[src/rtl/omok_turn_sequencer_if.sv]
// Board-side bus of the omok turn sequencer: player pulses in, board writes and game status out.
// The sequencer drives the slave modport; the cursor/button logic and board memory sit on the master side.
interface omok_turn_sequencer_if #(
  parameter int BOARD_DIM = 10
);
  localparam int CELLS = BOARD_DIM * BOARD_DIM;

  // put/undo are single-cycle pulses with no ready: they take effect only if
  // sampled while busy=0, otherwise they are dropped (never queued).
  logic                   put;
  logic                   undo;
  logic [7:0]             cur_pos;
  logic [2*CELLS-1:0]     board_state;
  logic                   wr_en;
  logic [7:0]             wr_pos;
  logic [1:0]             wr_val;
  logic                   clr_board;
  logic                   turn;
  logic                   busy;
  logic                   reject;
  logic                   game_over;
  logic [1:0]             winner;

  modport slave (
    input  put, undo, cur_pos, board_state,
    output wr_en, wr_pos, wr_val, clr_board, turn, busy, reject, game_over, winner
  );

  modport master (
    output put, undo, cur_pos, board_state,
    input  wr_en, wr_pos, wr_val, clr_board, turn, busy, reject, game_over, winner
  );
endinterface

[src/rtl/omok_turn_sequencer.sv]
// Omok game-flow controller: places/undoes stones, scans for five-in-a-row over several
// cycles, and clears the board after a win or a full-board draw.
module omok_turn_sequencer #(
  parameter int BOARD_DIM  = 10,
  parameter int HIST_DEPTH = 16,
  parameter int OVER_HOLD  = 255
) (
  input  logic                  clk,
  input  logic                  rst,
  omok_turn_sequencer_if.slave  bus,
  output logic [2:0]            o_dbg_state
);
  localparam int CELLS = BOARD_DIM * BOARD_DIM;
  localparam int HW    = $clog2(HIST_DEPTH);
  localparam int MW    = $clog2(CELLS + 1);
  localparam int OW    = $clog2(OVER_HOLD + 1);
  localparam logic [7:0]        DIM8  = 8'(BOARD_DIM);
  localparam logic [7:0]        CELL8 = 8'(CELLS);
  localparam logic signed [9:0] DIMS  = 10'(BOARD_DIM);

  typedef enum logic [2:0] {
    S_IDLE, S_PLACE, S_CHECK, S_UNDO, S_OVER, S_CLEAR
  } state_t;

  state_t         r_state;
  logic           r_wr_en, r_clr, r_turn, r_busy, r_reject, r_go;
  logic [7:0]     r_wr_pos;
  logic [1:0]     r_wr_val, r_winner, r_color;
  logic [7:0]     r_hist [HIST_DEPTH];
  logic [HW-1:0]  r_hptr;
  logic [HW:0]    r_hcnt;
  logic [MW-1:0]  r_mcnt;
  logic [7:0]     r_row, r_col, r_pr, r_pc;
  logic [1:0]     r_dir;
  logic           r_back;
  logic [2:0]     r_cnt;
  logic [OW-1:0]  r_hold;

  logic signed [9:0] w_dr, w_dc, w_nr, w_nc;
  logic              w_inb, w_step_ok, w_in_range;
  logic [7:0]        w_nidx, w_cidx, w_crow, w_ccol;
  logic [1:0]        w_ncell, w_ccell;
  logic [HW-1:0]     w_hprev, w_hnext;

  // Probe step: bounds are tested on row/column before the cell index is formed,
  // so a step off the right edge never aliases onto the next row.
  always_comb begin
    w_dr = '0;
    w_dc = '0;
    case (r_dir)
      2'd0: w_dc = 10'sd1;
      2'd1: w_dr = 10'sd1;
      2'd2: begin w_dr = 10'sd1; w_dc = 10'sd1; end
      default: begin w_dr = 10'sd1; w_dc = -10'sd1; end
    endcase
    if (r_back) begin
      w_dr = -w_dr;
      w_dc = -w_dc;
    end
    w_nr      = $signed({2'b00, r_pr}) + w_dr;
    w_nc      = $signed({2'b00, r_pc}) + w_dc;
    w_inb     = (w_nr >= 0) && (w_nr < DIMS) && (w_nc >= 0) && (w_nc < DIMS);
    w_nidx    = w_inb ? 8'(w_nr[7:0] * DIM8 + w_nc[7:0]) : 8'd0;
    w_ncell   = bus.board_state[2*w_nidx +: 2];
    w_step_ok = w_inb && (w_ncell == r_color);

    w_in_range = bus.cur_pos < CELL8;
    w_cidx     = w_in_range ? bus.cur_pos : 8'd0;
    w_ccell    = bus.board_state[2*w_cidx +: 2];
    w_crow     = w_cidx / DIM8;
    w_ccol     = w_cidx % DIM8;

    w_hprev = (r_hptr == '0) ? HW'(HIST_DEPTH - 1) : r_hptr - 1'b1;
    w_hnext = (r_hptr == HW'(HIST_DEPTH - 1)) ? '0 : r_hptr + 1'b1;
  end

  always_ff @(posedge clk) begin
    if (rst) begin
      r_state  <= S_IDLE;
      r_wr_en  <= 1'b0;
      r_wr_pos <= '0;
      r_wr_val <= '0;
      r_clr    <= 1'b0;
      r_turn   <= 1'b0;
      r_busy   <= 1'b0;
      r_reject <= 1'b0;
      r_go     <= 1'b0;
      r_winner <= '0;
      r_color  <= '0;
      r_hptr   <= '0;
      r_hcnt   <= '0;
      r_mcnt   <= '0;
      r_row    <= '0;
      r_col    <= '0;
      r_pr     <= '0;
      r_pc     <= '0;
      r_dir    <= '0;
      r_back   <= 1'b0;
      r_cnt    <= '0;
      r_hold   <= '0;
    end else begin
      r_wr_en  <= 1'b0;
      r_clr    <= 1'b0;
      r_reject <= 1'b0;
      case (r_state)
        S_IDLE: begin
          if (bus.undo) begin
            if (r_hcnt != '0) begin
              r_wr_en  <= 1'b1;
              r_wr_pos <= r_hist[w_hprev];
              r_wr_val <= 2'b00;
              r_busy   <= 1'b1;
              r_state  <= S_UNDO;
            end
          end else if (bus.put) begin
            if (w_in_range && (w_ccell == 2'b00)) begin
              r_wr_en  <= 1'b1;
              r_wr_pos <= bus.cur_pos;
              r_wr_val <= r_turn ? 2'b10 : 2'b11;
              r_color  <= r_turn ? 2'b10 : 2'b11;
              r_row    <= w_crow;
              r_col    <= w_ccol;
              r_busy   <= 1'b1;
              r_state  <= S_PLACE;
            end else begin
              r_reject <= 1'b1;
            end
          end
        end
        S_PLACE: begin
          r_hist[r_hptr] <= r_wr_pos;
          r_hptr <= w_hnext;
          if (r_hcnt != (HW+1)'(HIST_DEPTH)) r_hcnt <= r_hcnt + 1'b1;
          r_mcnt  <= r_mcnt + 1'b1;
          r_dir   <= 2'd0;
          r_back  <= 1'b0;
          r_cnt   <= 3'd1;
          r_pr    <= r_row;
          r_pc    <= r_col;
          r_state <= S_CHECK;
        end
        S_CHECK: begin
          if (w_step_ok) begin
            if (r_cnt == 3'd4) begin
              r_go     <= 1'b1;
              r_winner <= r_color;
              r_hold   <= '0;
              r_state  <= S_OVER;
            end else begin
              r_cnt <= r_cnt + 3'd1;
              r_pr  <= w_nr[7:0];
              r_pc  <= w_nc[7:0];
            end
          end else begin
            // Run ended: restart from the placed cell, backward half or next direction.
            r_pr <= r_row;
            r_pc <= r_col;
            if (!r_back) begin
              r_back <= 1'b1;
            end else if (r_dir != 2'd3) begin
              r_back <= 1'b0;
              r_dir  <= r_dir + 2'd1;
              r_cnt  <= 3'd1;
            end else if (r_mcnt == MW'(CELLS)) begin
              r_go     <= 1'b1;
              r_winner <= 2'b00;
              r_hold   <= '0;
              r_state  <= S_OVER;
            end else begin
              r_turn  <= ~r_turn;
              r_busy  <= 1'b0;
              r_state <= S_IDLE;
            end
          end
        end
        S_UNDO: begin
          r_hptr  <= w_hprev;
          r_hcnt  <= r_hcnt - 1'b1;
          r_mcnt  <= r_mcnt - 1'b1;
          r_turn  <= ~r_turn;
          r_busy  <= 1'b0;
          r_state <= S_IDLE;
        end
        S_OVER: begin
          if (r_hold == OW'(OVER_HOLD - 1)) begin
            r_go     <= 1'b0;
            r_winner <= 2'b00;
            r_clr    <= 1'b1;
            r_state  <= S_CLEAR;
          end else begin
            r_hold <= r_hold + 1'b1;
          end
        end
        S_CLEAR: begin
          r_hptr  <= '0;
          r_hcnt  <= '0;
          r_mcnt  <= '0;
          r_turn  <= 1'b0;
          r_busy  <= 1'b0;
          r_state <= S_IDLE;
        end
        default: r_state <= S_IDLE;
      endcase
    end
  end

  assign bus.wr_en     = r_wr_en;
  assign bus.wr_pos    = r_wr_pos;
  assign bus.wr_val    = r_wr_val;
  assign bus.clr_board = r_clr;
  assign bus.turn      = r_turn;
  assign bus.busy      = r_busy;
  assign bus.reject    = r_reject;
  assign bus.game_over = r_go;
  assign bus.winner    = r_winner;
  assign o_dbg_state   = r_state;
endmodule
[src/flat_wrapper.sv]
// flat-port wrapper written by rule: the top's interface ports become plain ports
module omok_turn_sequencer_flat 
#(
  parameter int BOARD_DIM  = 10,
  parameter int HIST_DEPTH = 16,
  parameter int OVER_HOLD  = 255
)
  (clk, rst, o_dbg_state, bus_put, bus_undo, bus_cur_pos, bus_board_state, bus_wr_en, bus_wr_pos, bus_wr_val, bus_clr_board, bus_turn, bus_busy, bus_reject, bus_game_over, bus_winner);
  omok_turn_sequencer_if #(.BOARD_DIM(BOARD_DIM)) bus_i ();
  input  logic clk;
  input  logic rst;
  output logic [2:0] o_dbg_state;
  input wire logic [$bits(bus_i.put)-1:0] bus_put;
  input wire logic [$bits(bus_i.undo)-1:0] bus_undo;
  input wire logic [$bits(bus_i.cur_pos)-1:0] bus_cur_pos;
  input wire logic [$bits(bus_i.board_state)-1:0] bus_board_state;
  output wire logic [$bits(bus_i.wr_en)-1:0] bus_wr_en;
  output wire logic [$bits(bus_i.wr_pos)-1:0] bus_wr_pos;
  output wire logic [$bits(bus_i.wr_val)-1:0] bus_wr_val;
  output wire logic [$bits(bus_i.clr_board)-1:0] bus_clr_board;
  output wire logic [$bits(bus_i.turn)-1:0] bus_turn;
  output wire logic [$bits(bus_i.busy)-1:0] bus_busy;
  output wire logic [$bits(bus_i.reject)-1:0] bus_reject;
  output wire logic [$bits(bus_i.game_over)-1:0] bus_game_over;
  output wire logic [$bits(bus_i.winner)-1:0] bus_winner;
  assign bus_i.put = bus_put;
  assign bus_i.undo = bus_undo;
  assign bus_i.cur_pos = bus_cur_pos;
  assign bus_i.board_state = bus_board_state;
  assign bus_wr_en = bus_i.wr_en;
  assign bus_wr_pos = bus_i.wr_pos;
  assign bus_wr_val = bus_i.wr_val;
  assign bus_clr_board = bus_i.clr_board;
  assign bus_turn = bus_i.turn;
  assign bus_busy = bus_i.busy;
  assign bus_reject = bus_i.reject;
  assign bus_game_over = bus_i.game_over;
  assign bus_winner = bus_i.winner;
  omok_turn_sequencer #(.BOARD_DIM(BOARD_DIM), .HIST_DEPTH(HIST_DEPTH), .OVER_HOLD(OVER_HOLD)) u_core (.clk(clk), .rst(rst), .bus(bus_i), .o_dbg_state(o_dbg_state));
endmodule
[config.mk]
export PLATFORM = asap7
export DESIGN_NAME = omok_turn_sequencer_flat
export DESIGN_NICKNAME = d
export VERILOG_FILES = /design/src/rtl/omok_turn_sequencer_if.sv /design/src/rtl/omok_turn_sequencer.sv /design/src/flat_wrapper.sv
export SDC_FILE = /design/constraint.sdc
export NUM_CORES = 1
export LEC_CHECK = 0
export BUFFER_PORTS_ARGS = -buffer_cell BUFx4_ASAP7_75t_R
export CORE_ASPECT_RATIO = 0.8
export CORE_UTILIZATION = 50
export CORNER = BC
export DETAILED_ROUTE_END_ITERATION = 8
export GPL_TIMING_DRIVEN = 0
export PLACE_DENSITY = 0.73
export SLEW_MARGIN = 10
export SYNTH_ARGS = -nofsm -noshare
export SYNTH_HDL_FRONTEND = slang
export SYNTH_SLANG_ARGS = --single-unit
[constraint.sdc]
# times in ps, capacitances in fF
create_clock -name clk -period 1529 [get_ports clk]
set_clock_uncertainty 5 [all_clocks]
set_input_delay 76.45 -clock clk [delete_from_list [all_inputs] [get_ports clk]]
set_output_delay 76.45 -clock clk [all_outputs]
set_load 5 [all_outputs]
==> impl_metrics.csv <==
group,metric,value,unit
worst_setup_path,worst-setup-path-type,"flop to flop",
routing,drt_pass1_iterations,4,
routing,wl,7810,um
final_layout,flow.area_growth_from_synthesis,15.7,%
worst_setup_path,path_max_fanout,13,
grt,gr-usage-all-layers,16.5,%
pwr,seqPwrFrac,13.9,%
routing,route.detailed.drc,0,
pwr,p_int,0.000992,W
worst_setup_path,timing.critical_path.buf_inv,6,
worst_setup_path,critical-path-slowest-cell,"FAx1_ASAP7_75t_R",
routing,detail_route.wirelength.m2,2510,um
clock_tree,numClockSinks,198,
floorplanning,ios,233,
timing,worst_slew_pin_slew,150,ps
routing,m3_wirelength,3570,um
yosys,postSynthNetCount,2229,
pwr,power_density,6920,nW/um2
pwr,power.switching,0.000835,W
clock_tree,cts_htree_levels,4,
timing,drv_slew,0,
placement,total_instance_count_after_detailed_placement,2373,
final_layout,nets,2478,
grt,first_global_vias,19000,
timing,final_min_period_over_clock_period,51.2,%
clock_tree,cts_tree,"built",
floorplanning,die_w,25.9,um
floorplanning,num_rows,70,
worst_hold_path,class_of_the_most_critical_hold_timing_path,"input pin to flop",
yosys,post_syn_instances,2003,
final_layout,area_taken_by_multi_input_logic_gates,151,um2
timing,final.min_clock_period,783,ps
pwr,power.share.combinational,74.3,%
final_layout,final-instance-count-excl-fill,2405,
worst_setup_path,worstPathArrival,824,ps
floorplanning,design.die.area,546,um2
clock_tree,tritoncts.num_buffers,17,
timing,slew_headroom,53.1,%
timing,worst_slack_on_hold_paths,33.8,ps
worst_setup_path,worstSetupStartpoint,"u_core.r_dir[1]",
final_layout,final-seq-area,57.7,um2
routing,detailedRoute.firstIterationViolations,763,
placement,place.port_buffers,230,
final_layout,inserted_diodes,0,
worst_hold_path,holdCritStartpoint,"bus_put",
clock_tree,cts.repair_timing.setup_buffer_count,0,
grt,grt_pass1_wl,11100,um
status,outcome,"complete, no violations",
routing,dr_total_vias,21700,
clock_tree,cts-root-to-sink-buffers,2,
pwr,vdd_drop_max,0.00249,V
placement,gp_routability_congestion,0.697,
timing,finalSetupViolations,0,
routing,dr.max_layer_used,"M7",
clock_tree,holdBufCountCts,0,
job,drv_cap,0,
worst_setup_path,worst_ep_required_time,1570,ps
grt,aggregate_global_routing_overflow,0,
grt,pin_count_of_the_biggest_net_entering_global_routing,20,
clock_tree,cts_resized,0,
pwr,total_leakage_power,195,nW
worst_setup_path,cpPeakStageDelay,106,ps
worst_setup_path,sort_of_element_at_the_end_of_the_critical_path,"flop",
timing,hold_violations,0,
routing,post_drt_antenna_nets,0,
yosys,postSynthRegisterBits,198,
pwr,swShare,45.7,%
yosys,ys_types,43,
yosys,yosysWarnings,1,
yosys,synth-seq-area-share,25.3,%
final_layout,post_route_cells_drive_above_1_share,42.3,%
routing,m4RoutedLength,1330,um
pwr,share_clk_of_total_power,11.8,%
final_layout,filler_cell_count,2467,
yosys,syn_area,228,um2
floorplanning,floorplan.core_area,450,um2
worst_setup_path,worst_r2r_startpoint,"u_core.r_dir[1]",
clock_tree,cts.clk_slew.worst_paths,13,ps
yosys,post_synth.cell_area_avg,0.114,um2
floorplanning,die_h,21.1,um
floorplanning,initial_utilization,50.7,%
routing,detail_route.wl_per_cell,3.25,um
timing,max_clock_freq,1.28,GHz
worst_setup_path,cp-start-kind,"flop",
clock_tree,clock_latency,63,ps
timing,final.setup.tns,0,ps
routing,vias_per_cell,9.02,
worst_setup_path,path_delay_family,"simple AND/OR/NAND/NOR gates",
timing,grt_setup_unrepaired,"false",
placement,dp_wirelength,5980,um
clock_tree,cts_root_buffer,"BUFx8_ASAP7_75t_R",
## placed cells by master, fill, tap and decap left out, drive strengths merged, types with 21 or more instances in the layout
master  instances
NAND2         192
BUF           411
AND3          146
OR3           173
OR4            35
OA21          243
AO21          226
AO221          27
AND2           84
OAI21          21
AOI21          23
DFFHQN        198
NOR2           21
INV           162
XNOR2          33
OA211         135
## power by group through the flow
stage / clock network (W) / logic [W] / registers (W)
after floorplan: 0 / 0.00109 / 0.000257
after CTS: 0.000216 / 0.00132 / 0.000253
after detailed placement: 0 / 0.00131 / 0.000260
after global routing: 0.000222 / 0.00137 / 0.000254
final: 0.000216 / 0.00136 / 0.000253
after global placement: 0 / 0.00131 / 0.000259
## cell type report
type                            count  share of cell area (%)
Multi-Input combinational cell   1490                    57.2
Clock buffer                       20                    2.31
Clock inverter                     12                   0.845
Timing Repair Buffer              230                    8.90
Sequential cell                   198                    21.9
Tap cell                          140                    1.55
Buffer                            161                    4.72
Inverter                          154                    2.57
## registers in the layout, indices dropped and copies added, names as in the netlist, 2 cells and up
signal              cells
u_core.r_hist         128
u_core.bus.wr_pos       8
u_core.r_hold           8
u_core.r_mcnt           7
u_core.r_hcnt           5
u_core.r_pc             5
u_core.r_col            4
u_core.r_hptr           4
u_core.r_pr             4
u_core.r_row            4
u_core.o_dbg_state      3
u_core.r_cnt            3
u_core.bus.winner       2
u_core.bus.wr_val       2
u_core.r_color          2
u_core.r_dir            2
## layer usage
metal / global-route usage, % / vias to the layer above
M2: 36.6 / 11300
M6: 0.0342 / 4
M3: 31.9 / 2287
M1: - / 7634
M7: 0.254 / -
M5: 5.21 / 25
M4: 6.88 / 405
## cells by family after synthesis
logic type	count (synthesis)	share of synthesized area, %
buffers and inverters	315	8.44
AND/OR/NAND/NOR	700	27.6
XOR/XNOR	40	2.83
AO/OA/AOI/OAI	736	34.6
adder cells (fa/ha/maj)	14	1.25
flip-flops	198	25.3
## stage by stage
stage / power, W / utilization [%] / setup slack, ps / area [um2]
3_5_place_dp: 0.00157 / 56.8 / 775 / 256
2_1_floorplan: 0.00135 / - / 858 / 228
3_3_place_gp: 0.00157 / 56.8 / 782 / 256
5_1_grt: 0.00184 / 58.6 / 736 / 264
4_1_cts: 0.00179 / 58.6 / 768 / 264
6_report: 0.00183 / 58.6 / 746 / 264
## path summary, 6_finish.rpt
check / endpoint / slack [ps] / depth (start not counted)
setup / recovery: u_core.r_pc[2] / 746 / 25
hold / removal: u_core.bus.reject / 34 / 2
hold reg to reg: u_core.r_col[3] / 36 / 1
setup reg to reg: u_core.r_pc[2] / 746 / 25
## cell usage after synthesis, drive strengths merged
| master | count | area share, % |
|---|---|---|
| OA21 | 243 | 11 |
| AO21 | 226 | 8.7 |
| DFFHQN | 198 | 25 |
| NAND2 | 192 | 7.4 |
| OR3 | 173 | 6.6 |
| BUF | 161 | 5.5 |
| INV | 154 | 3.0 |
| AND3 | 146 | 5.6 |
| OA211 | 135 | 6.9 |
| AND2 | 84 | 3.4 |
| OR4 | 35 | 1.6 |
| XNOR2 | 33 | 2.3 |
| AO221 | 27 | 1.7 |
| AOI21 | 23 | 1.2 |
| NOR2 | 21 | 0.81 |
| OAI21 | 21 | 1.1 |
| AOI211 | 19 | 1.5 |
| OR2 | 19 | 0.73 |
| AND4 | 17 | 0.77 |
| AO32 | 16 | 0.82 |
| FA | 14 | 1.3 |
| OA22 | 9 | 0.58 |
| AND5 | 8 | 0.41 |
| XOR2 | 7 | 0.50 |
| AO22 | 6 | 0.35 |
| AOI221 | 3 | 0.27 |
| OAI22 | 3 | 0.19 |
| AO211 | 2 | 0.20 |
| NAND3 | 2 | 0.14 |
| OA221 | 2 | 0.20 |
| OR5 | 2 | 0.10 |
| AOI22 | 1 | 0.064 |
| NOR3 | 1 | 0.070 |
No activity file was read; power rests on OpenSTA's default activity.
